===== src/rtl/pq_timer_dispatch.sv =====
// Timer-gated dispatcher: pops the minimum {key,value} from systolic_pq, holds it
// until the free-running modular timer reaches the key, then presents it downstream.
module pq_timer_dispatch #(
    parameter int KW = 8,
    parameter int VW = 4,
    parameter int CW = 16
) (
    input  logic             clk,
    input  logic             rst,
    input  logic             tick,
    input  logic             pq_ovalid,
    input  logic [KW+VW-1:0] pq_odata,
    output logic             pq_ordy,
    output logic             evalid,
    output logic [KW-1:0]    ekey,
    output logic [VW-1:0]    evalue,
    output logic             elate,
    input  logic             erdy,
    output logic [KW-1:0]    now,
    output logic [CW-1:0]    disp_count
);

    typedef enum logic [1:0] {
        IDLE    = 2'd0,
        WAIT    = 2'd1,
        PRESENT = 2'd2
    } state_t;

    state_t        state;
    state_t        state_next;
    logic [KW-1:0] hkey;
    logic [VW-1:0] hval;
    logic [KW-1:0] diff;
    logic          due;
    logic          take;
    logic          done;

    // A key is due when (now - key) lands in the lower half of the modular circle.
    always_comb begin
        // NOTE: every always_comb output gets a default first so no path infers a latch.
        state_next = state;
        take       = 1'b0;
        done       = 1'b0;
        diff       = now - hkey;
        due        = ~diff[KW-1];
        unique case (state)
            IDLE: begin
                if (pq_ovalid && pq_ordy) begin
                    take       = 1'b1;
                    state_next = WAIT;
                end
            end
            WAIT: begin
                if (due) state_next = PRESENT;
            end
            PRESENT: begin
                if (erdy) begin
                    done       = 1'b1;
                    state_next = IDLE;
                end
            end
            default: state_next = IDLE;
        endcase
    end

    // NOTE: sequential state uses non-blocking assignments so every register samples pre-edge values.
    always_ff @(posedge clk or negedge rst) begin
        if (!rst) state <= IDLE;
        else      state <= state_next;
    end

    always_ff @(posedge clk or negedge rst) begin
        if (!rst)      now <= '0;
        else if (tick) now <= now + KW'(1);
    end

    always_ff @(posedge clk or negedge rst) begin
        if (!rst) begin
            pq_ordy    <= 1'b0;
            hkey       <= '0;
            hval       <= '0;
            evalid     <= 1'b0;
            ekey       <= '0;
            evalue     <= '0;
            elate      <= 1'b0;
            disp_count <= '0;
        end else begin
            unique case (state)
                IDLE: begin
                    if (take) begin
                        hkey    <= pq_odata[KW+VW-1:VW];
                        hval    <= pq_odata[VW-1:0];
                        pq_ordy <= 1'b0;
                    end else begin
                        pq_ordy <= 1'b1;
                    end
                end
                WAIT: begin
                    pq_ordy <= 1'b0;
                    if (due) begin
                        ekey   <= hkey;
                        evalue <= hval;
                        elate  <= (diff != '0);
                        evalid <= 1'b1;
                    end
                end
                PRESENT: begin
                    // Re-arming the pop here lets a queued entry transfer on the first IDLE cycle.
                    if (done) begin
                        evalid     <= 1'b0;
                        elate      <= 1'b0;
                        disp_count <= disp_count + CW'(1);
                        pq_ordy    <= 1'b1;
                    end
                end
                default: pq_ordy <= 1'b0;
            endcase
        end
    end

endmodule


===== config.mk =====
export PLATFORM = asap7
export DESIGN_NAME = pq_timer_dispatch
export DESIGN_NICKNAME = d
export VERILOG_FILES = /design/src/rtl/pq_timer_dispatch.sv
export SDC_FILE = /design/constraint.sdc
export NUM_CORES = 1
export LEC_CHECK = 0
export ABC_AREA = 1
export BUFFER_PORTS_ARGS = -buffer_cell BUFx2_ASAP7_75t_R
export CAP_MARGIN = 10
export CELL_PAD_IN_SITES_DETAIL_PLACEMENT = 1
export CELL_PAD_IN_SITES_GLOBAL_PLACEMENT = 2
export CORE_UTILIZATION = 38
export CORNER = WC
export DETAILED_ROUTE_END_ITERATION = 7
export PLACE_DENSITY = 0.88
export SLEW_MARGIN = 20
export SYNTH_ARGS = -nofsm -noshare
export SYNTH_HDL_FRONTEND = slang
export SYNTH_SLANG_ARGS = --single-unit

===== constraint.sdc =====
# times in ps, capacitances in fF
create_clock -name clk -period 510 [get_ports clk]
set_clock_uncertainty 5 [all_clocks]
set_input_delay 0 -clock clk [delete_from_list [all_inputs] [get_ports clk]]
set_output_delay 0 -clock clk [all_outputs]
set_load 1 [all_outputs]

==> summary.txt, run 1 <==
GRT
  • Vias in the first global route: 3217
  • Global-route wire length before repair: 1470 um
  • Grt ovf: 0
  • Pin count of the biggest net entering global routing: 36
  • GRT Total Usage: 0.0680

Timing
  • Endpoints failing hold: 0
  • Sum Neg Setup Slack: 0 ps
  • Measured slew at the worst slew-check pin: about 180 ps
  • Final setup fails: 0
  • Fmax: 2060 MHz
  • Final Cycle Share: 0.950
  • RSZ-0062 raised after global routing: false
  • Minimum clock period: 485 ps
  • Max-slew headroom: 0.426
  • Max-slew violation count: 0

Critical path
  • Depth of the most critical reg-to-reg path: 11
  • Setup crit end kind: flip-flop
  • Crit-path most repeated cell: NOR2x2
  • Reg2Reg Capture Point: ekey[6]
  • WS Path Type: reg2reg
  • CP required: 564 ps
  • CP Max Fanout: 6
  • Reg-to-reg startpoint: hkey[4]
  • Slowest stage delay, CP: between 100 and 150 ps
  • Crit-path slowest cell: DFFASRHQNx1
  • WP data arrival: roughly 540 ps
  • Top Family by Delay on Critical Path: simple AND/OR/NAND/NOR gates
  • Slack of the worst reg-to-reg path: 25 ps
  • Worst Setup Start Kind: flip-flop
  • Crit path cell chain: INVx2, NOR2x2, NOR2x2, NAND2x1, NOR2x1, NAND2x1, AOI21x1, NOR2x1, BUFx2, AOI21x1, NOR2x2
  • Sum of buffers and inverters on the critical path: 2

Placed design
  • Post-DP Area: 54.8 um2
  • Placer congestion estimate: about 0.52
  • Dpl hpwl: 674 um
  • IO buf count: 55

Die
  • Total core area: 118 um2
  • IO Pins: 56
  • Num rows: 40
  • DIE HEIGHT: 13.0 um
  • Initial Utilization: 0.391
  • Chip Width: 13.0 um
  • DIE AREA: 170 um2

Drt
  • Via count: 3120
  • M4 WL: between 40 and 50 um
  • Post-Route WL: 881 um
  • Initial DRT Pass Iterations: 2
  • Detail Route Antenna Nets: 0
  • Wirelength per Cell: 1.54 um
  • DRT M2 WL: between 300 and 400 um
  • Average via count per standard cell: 5.45
  • DRC errors left: 0
  • Max Used Layer: M5
  • DR iter-0 viols: 36
  • M3 wire len: approximately 470 um

Min path
  • HP Class: in2reg
  • Hold_sp: tick
  • Min-Delay Endpoint: now[1]
  • WHS Path Cells: 5

Yosys
  • Seq/Total Area, Yosys: 0.434
  • Synth warn: 1
  • Synth Register Bits: 53
  • Yosys top cell area share: 0.434
  • Synthesized cell area: 46.3 um2
  • Largest area contributor in the netlist: DFFASRHQNx1
  • Gate Count Post-Synth: 326
  • Synth top cells by count: INVx1 (54), DFFASRHQNx1 (53), NOR2x1 (50)
  • Async SR Flop Fraction: 1.00
  • Primary FF master, synth: DFFASRHQNx1
  • Count of different cell masters after synthesis: 29
  • Ranking of synthesized cells by area: DFFASRHQNx1 (43%), NOR2x1 (9.4%), NOR2x2 (6.9%)
  • Most frequent cell after synthesis: INVx1
  • Syn avg cell area: 0.142 um2

Layout
  • Share of post-route cells with drive strength above 1: 0.381
  • Reg area: 20.1 um2
  • Layout area overhead: 28.6%
  • Multi-input logic area: roughly 22 um2
  • # diodes: 0
  • Total Nets Final: 509
  • Cell area after layout: roughly 60 um2
  • Fill count: 847

Clock tree
  • # clock sinks: 53
  • CTS H-tree lvls: 2
  • Clk slew on worst S/H paths: ~43 ps
  • Clk root buf: BUFx4
  • CTS tree: done
  • Total CTS buffers: 5
  • CTS Buffer Depth: 2
  • Worst skew pair latency: 87 ps

Pwr
  • Power Internal: 352 uW
  • Worst-case vdd ir drop: roughly 3200 uV
  • Clock Power Share: 0.078
  • Combinational share of power: 0.604
  • P_leak: between 500 and 600 nW
  • Cell area power density: between 10000 and 15000 nW/um2
  • Sequential power share: 0.318
  • Switch share: 0.441
  • Sw power: around 280 uW

Job
  • Max Cap Viol: 0

Run status
  • Status: complete, no violations
[state kept, by name (all words and copies together), names as in the netlist]
register and cells:
ekey 8, evalid 1, now 8, elate 1
disp_count 16, hkey 8, state 2, hval 4
pq_ordy 1, evalue 4
[cells in the final DEF (no fill, tap or decap), drive strengths merged]
cell,Yosys,routed
XOR2,20,20
OA21,1,1
TIEHI,1,53
INV,63,65
AO22,1,1
OR4,1,1
AND3,3,3
OAI21,12,12
DFFASRHQN,53,53
AOI21,22,22
AO32,1,1
NOR3,3,3
OR3,2,2
BUF,9,122
XNOR2,4,4
NAND3,5,5
NAND2,22,22
AND2,7,7
NOR2,72,72
AO21,24,24
[routing by layer]
metal	GRT usage	vias up
M7	0	-
M4	0.0212	37
M5	0.0209	0
M3	0.153	97
M1	-	1262
M2	0.135	1724
M6	0	0
[stage by stage]
stage / util / setup slack [ps] / hold WS (ps) / total power, mW / instances
6_report: 0.503 / 25.4 / 7.09 / 0.631 / 573
2_1_floorplan: - / 45.5 / -33.2 / 0.497 / 378
5_1_grt: 0.503 / 6.90 / 3.91 / 0.662 / 573
3_3_place_gp: 0.463 / 27.4 / 29.2 / 0.561 / 513
4_1_cts: 0.498 / 17.3 / 0.523 / 0.635 / 568
3_5_place_dp: 0.463 / 19.7 / 29.1 / 0.568 / 513
[cell type report]
| type | count | share of cell area |
|---|---|---|
| Sequential cell | 53 | 0.337 |
| Clock inverter | 2 | 0.00294 |
| Multi-Input combinational cell | 200 | 0.374 |
| Clock buffer | 6 | 0.00979 |
| Timing Repair Buffer | 116 | 0.148 |
| Inverter | 63 | 0.0502 |
| Tap cell | 80 | 0.0391 |
| Tie cell | 53 | 0.0389 |
[kinds of logic after synthesis]
| family | synth area share |
|---|---|
| XOR/XNOR | 0.0831 |
| AND/OR/NAND/NOR | 0.259 |
| flip-flops | 0.434 |
| AO/OA/AOI/OAI | 0.138 |
| other | 0.000944 |
| buffers and inverters | 0.0847 |
[tightest hold or removal path, cell delays in order]
cell and delay, ps:
BUFx2 19, BUFx2 23, BUFx2 27, NAND2x1 17
XOR2x2 40
[worst max-delay path by stage]
stage,cells past startpoint,endpoint,start
floorplan,10,ekey[0],hkey[6]
global placement,10,evalue[3],hkey[0]
detailed placement,10,evalue[1],hkey[6]
CTS,10,evalue[1],hkey[6]
global route,10,ekey[6],hkey[0]
finish,11,ekey[6],hkey[4]
[power by group through the flow]
| stage | clock (mW) | combinational, mW | sequential [mW] |
|---|---|---|---|
| after floorplan | 0 | 0.298 | 0.199 |
| after global placement | 0 | 0.358 | 0.203 |
| after detailed placement | 0 | 0.363 | 0.205 |
| after CTS | 0.0498 | 0.383 | 0.202 |
| after global routing | 0.0534 | 0.404 | 0.205 |
| final | 0.0489 | 0.381 | 0.201 |
[timing repair]
action                     CTS  global route
hold endpoints to repair    57            13
gates resized for setup      0             1
setup buffers                0             1
hold buffers                47             2
setup endpoints to repair    0             3
Power figures use the tool's default switching activity.
==> run 2, diff against run 1 <==
RECOVER_POWER = 50   (was not set)
REMOVE_ABC_BUFFERS = 1   (was not set)
==> summary.txt, run 2 (synthesized netlist as in run 1, its figures left out) <==
Critical path
  • WS Path Type: reg2reg
  • Worst Setup Start Kind: flip-flop
  • Top Family by Delay on Critical Path: flip-flops
  • CP Max Fanout: 8
  • Slowest stage delay, CP: 131 ps
  • Crit-path slowest cell: DFFASRHQNx1
  • Crit path cell chain: INVx3, NOR2x2, INVx1, OAI21x1, AOI21x1, AOI21x1, OAI21x1, BUFx3, NOR2x1, NOR2x1
  • Sum of buffers and inverters on the critical path: 3
  • Setup crit end kind: flip-flop
  • WP data arrival: ~520 ps
  • CP required: 563 ps

Timing
  • Max-slew headroom: -0.155
  • Final Cycle Share: 0.918
  • Endpoints failing hold: 0
  • Minimum clock period: 468 ps
  • Final setup fails: 0
  • RSZ-0062 raised after global routing: false
  • Sum Neg Setup Slack: 0 ps
  • Measured slew at the worst slew-check pin: between 300 and 400 ps
  • Fmax: 2140 MHz
  • Max-slew violation count: between 50 and 60

Die
  • Total core area: 118 um2
  • IO Pins: 56
  • DIE HEIGHT: 13.0 um
  • DIE AREA: about 170 um2
  • Num rows: 40
  • Chip Width: 13.0 um
  • Initial Utilization: 0.391

Drt
  • Average via count per standard cell: 5.44
  • M4 WL: 57 um
  • DR iter-0 viols: 34
  • DRC errors left: 0
  • DRT M2 WL: roughly 330 um
  • M3 wire len: 462 um
  • Detail Route Antenna Nets: 0
  • Wirelength per Cell: approximately 1.5 um
  • Initial DRT Pass Iterations: 3
  • Via count: between 3000 and 4000
  • Post-Route WL: roughly 870 um

Pwr
  • Cell area power density: 10700 nW/um2
  • Worst-case vdd ir drop: approximately 3400 uV
  • P_leak: 534 nW

Placed design
  • Dpl hpwl: 648 um
  • Placer congestion estimate: 0.492
  • Dpl cells: 510
  • IO buf count: 55

Clock tree
  • CTS Buffer Depth: 2
  • CTS tree: done
  • CTS H-tree lvls: 2
  • Clk slew on worst S/H paths: 44 ps
  • Total CTS buffers: 5
  • Worst skew pair latency: 85 ps
  • Clk root buf: BUFx4
  • # clock sinks: 53

Layout
  • Most frequent cells in the layout: BUFx2 (106), INVx1 (54), DFFASRHQNx1 (53), TIEHIx1 (53), NOR2x1 (50)
  • Layout area overhead: 27.3%
  • Fill count: 839
  • Layout Cells excl Fill: about 570
  • Most common cell after layout, fill and taps aside: BUFx2
  • Share of post-route cells with drive strength above 1: 0.371
  • Top reg by flops: disp_count
  • # diodes: 0
  • Largest register FFs: 16
  • Total Nets Final: 501
  • Reg area: 20.1 um2
  • Multi-input logic area: 22.3 um2

GRT
  • Global-route wire length before repair: 1480 um
  • GRT Total Usage: 0.0675
  • Pin count of the biggest net entering global routing: 54
  • Grt ovf: 0
  • Vias in the first global route: 3205

Min path
  • HP Class: in2reg

Run status
  • Failing checks: slew limit
  • Status: finished, violations left

Job
  • Max Cap Viol: 0
## run 2: changes by cell type in the layout (fill, tap and decap cells not counted)
cell,delta
BUFx2,-5
BUFx6f,-2
BUFx10,+1
INVx3,-1
INVx5,-1
## run 2: layout make-up
class	count	area share
sequential	53	0.341
timing repair buffer	108	0.135
multi-input combinational	200	0.378
tap	80	0.0396
clock buffer	8	0.0168
tie	53	0.0393
inverter	63	0.0507
## run 2: path summary, 6_finish.rpt
path,startpoint,to,slack [ps],depth (start not counted)
hold reg to reg,evalid,evalid,81,1
max in group asynchronous,rst,now[5],341,5
min in group asynchronous,rst,disp_count[10],76,5
setup / recovery,hkey[6],elate,42,10
setup reg to reg,hkey[6],elate,42,10
hold / removal,erdy,disp_count[13],4,5
## run 2: layer usage
metal / vias to the layer above / part of all wire / track usage
M1: 1246 / - / -
M2: 1702 / 0.37 / 0.142
M3: 98 / 0.53 / 0.148
M4: 28 / 0.066 / 0.0212
M5: 0 / 0.029 / 0.0162
M6: 0 / 0 / 0
M7: - / 0 / 0
## run 2: metrics by stage
stage	setup slack (ps)	utilization	power (mW)	hold WS, ps	cell area, um2
4_1_cts	38.2	0.499	0.639	2.16	59.1
3_3_place_gp	51.4	0.461	0.557	31.1	54.6
6_report	42.0	0.498	0.633	4.36	59.0
5_1_grt	15.5	0.498	0.664	2.40	59.0
2_1_floorplan	-55.9	-	0.484	-33.2	47.7
3_5_place_dp	43.3	0.461	0.563	31.8	54.6
## run 2: repair_timing
action,4_1_cts,5_1_grt
setup endpoints to repair,0,0
hold buffers,47,0
endpoints found under the hold margin,74,0
setup buffers,0,0
## run 2: tightest hold or removal path, cell delays in order
cell and delay (ps):
BUFx2 19, BUFx2 26, BUFx2 34, AO21x1 32, OAI21x1 11
## run 2: where the power goes
part | switching, mW | leakage [nW] | total [mW] | internal (mW)
sequential | 0.0425 | 129 | 0.202 | 0.160
clock | 0.0298 | 17.7 | 0.0581 | 0.0283
combinational | 0.202 | 387 | 0.373 | 0.171
total | 0.274 | 534 | 0.633 | 0.358
==> run 3, diff against run 2 <==
CORE_MARGIN = 0.75   (was not set)
==> summary.txt, run 3 (synthesized netlist as in run 1, its figures left out) <==
Drt
  • Wirelength per Cell: 1.48 um
  • Detail Route Antenna Nets: 0
  • Average via count per standard cell: about 5.4
  • DRC errors left: 0
  • Via count: around 3100
  • Post-Route WL: between 800 and 900 um
  • Initial DRT Pass Iterations: 2
  • DR iter-0 viols: 23

Layout
  • Final core utilization: 0.495
  • Most common cell after layout, fill and taps aside: BUFx2
  • Fill count: 849
  • Top reg by flops: disp_count
  • Share of post-route cells with drive strength above 1: 0.372
  • # diodes: 0
  • Total Nets Final: 503
  • Most frequent cells in the layout: BUFx2 (109), INVx1 (54), DFFASRHQNx1 (53), TIEHIx1 (53), NOR2x1 (50)
  • Layout area overhead: 27.1%
  • Largest register FFs: 16

Placed design
  • Dpl hpwl: 636 um
  • Placer congestion estimate: 0.513
  • IO buf count: 55

Critical path
  • WP data arrival: 520 ps
  • Crit path cell chain: INVx3, NOR2x2, INVx1, OAI21x1, NOR2x1, OAI21x1, AOI21x1, NOR2x1, BUFx5, INVx1, AO21x1
  • WS Path Type: reg2reg
  • Setup crit end kind: flip-flop
  • Slowest stage delay, CP: between 100 and 150 ps
  • CP Max Fanout: 14
  • Worst Setup Start Kind: flip-flop
  • CP required: 563 ps
  • Slack of the worst reg-to-reg path: 43 ps
  • Crit-path slowest cell: DFFASRHQNx1
  • Reg2Reg Capture Point: state[0]
  • Reg-to-reg startpoint: hkey[6]
  • Depth of the most critical reg-to-reg path: 11

Timing
  • Max-slew violation count: 0
  • Measured slew at the worst slew-check pin: 190 ps
  • Fmax: ~2100 MHz
  • RSZ-0062 raised after global routing: false
  • Endpoints failing hold: 0
  • Minimum clock period: 467 ps
  • Final setup fails: 0
  • Max-slew headroom: 0.407
  • Final Cycle Share: 0.915
  • Final hold slack: 4.30 ps

GRT
  • Pin count of the biggest net entering global routing: 36
  • Vias in the first global route: 3164
  • Global-route wire length before repair: 1440 um
  • Grt ovf: 0
  • GRT Total Usage: 0.0692

Pwr
  • Cell area power density: 10500 nW/um2
  • Sw power: 270 uW
  • Clock Power Share: 0.078
  • P_leak: 531 nW
  • Combinational share of power: 0.596
  • Total Power: 620 uW
  • Switch share: 0.435
  • Sequential power share: 0.326
  • Power Internal: 350 uW
  • Worst-case vdd ir drop: around 3200 uV

Die
  • DIE HEIGHT: 12.5 um
  • Total core area: around 120 um2
  • Chip Width: about 13 um
  • Initial Utilization: 0.389
  • Num rows: 40
  • IO Pins: 56
  • DIE AREA: 157 um2

Min path
  • Min-Delay Endpoint: disp_count[13]
  • Hold_sp: erdy
  • HP Class: in2reg
  • WHS Path Cells: 5

Clock tree
  • Clk slew on worst S/H paths: ~41 ps
  • CTS H-tree lvls: 2
  • Clk root buf: BUFx4
  • # clock sinks: 53
  • CTS Buffer Depth: 2
  • Worst skew pair latency: 83 ps
  • CTS tree: done
  • Setup Buffers After CTS: 0
  • Total CTS buffers: 5

Run status
  • Status: complete, no violations

Job
  • Max Cap Viol: 0
## run 3: area by class of cell
type                       instances  area, um2  area share
sequential                        53       20.1       0.341
tie                               53       2.32      0.0394
multi-input combinational        200       22.3       0.378
tap                               80       2.33      0.0396
inverter                          63       2.99      0.0508
timing repair buffer             110       8.14       0.138
clock buffer                       7      0.758      0.0129
## run 3: power groups by stage
stage          Sequential (mW)  Clock (mW)  Combinational, mW
2_1_floorplan            0.200           0              0.284
3_3_place_gp             0.205           0              0.349
3_5_place_dp             0.206           0              0.355
6_report                 0.202      0.0481              0.370
4_1_cts                  0.203      0.0497              0.374
5_1_grt                  0.206      0.0523              0.394
## run 3: per-stage QoR
stage | setup TNS (ps) | setup WS (ps) | instance area [um2] | cells
final | 0 | 43.4 | 58.9 | 566
after global routing | 0 | 21.1 | 58.9 | 566
after CTS | 0 | 41.7 | 58.8 | 564
after detailed placement | 0 | 44.8 | 54.6 | 510
after global placement | 0 | 54.4 | 54.6 | 510
after floorplan | -575 | -55.9 | 47.7 | 369
## run 3: timing repair
item | in CTS | in global routing
hold buffers | 47 | 0
gates resized for setup | 0 | 0
endpoints found under the hold margin | 56 | 0
## run 3: worst max path at each step
stage	from	endpoint	slack, ps
global placement	hkey[1]	elate	54
finish	hkey[6]	state[0]	43
CTS	hkey[6]	state[0]	42
detailed placement	hkey[6]	state[0]	45
floorplan	hkey[6]	elate	-56
global route	hkey[6]	state[0]	21
## run 3: critical path: cells and delay by family (launching register included)
| family | cells | cell delay, ps |
|---|---|---|
| flops | 1 | 130 |
| compound gates | 4 | 105 |
| simple gates | 3 | 69 |
| buf+inv | 4 | 127 |
## run 3: layer usage
layer  track usage  vias up  wire [um]  part of all wire
M6               0        0          0                 0
M1               -     1249          -                 -
M2           0.141     1674        316              0.38
M7               0        -          0                 0
M3           0.157      102        460              0.55
M5          0.0167        0         21             0.025
M4          0.0198       32         38             0.045
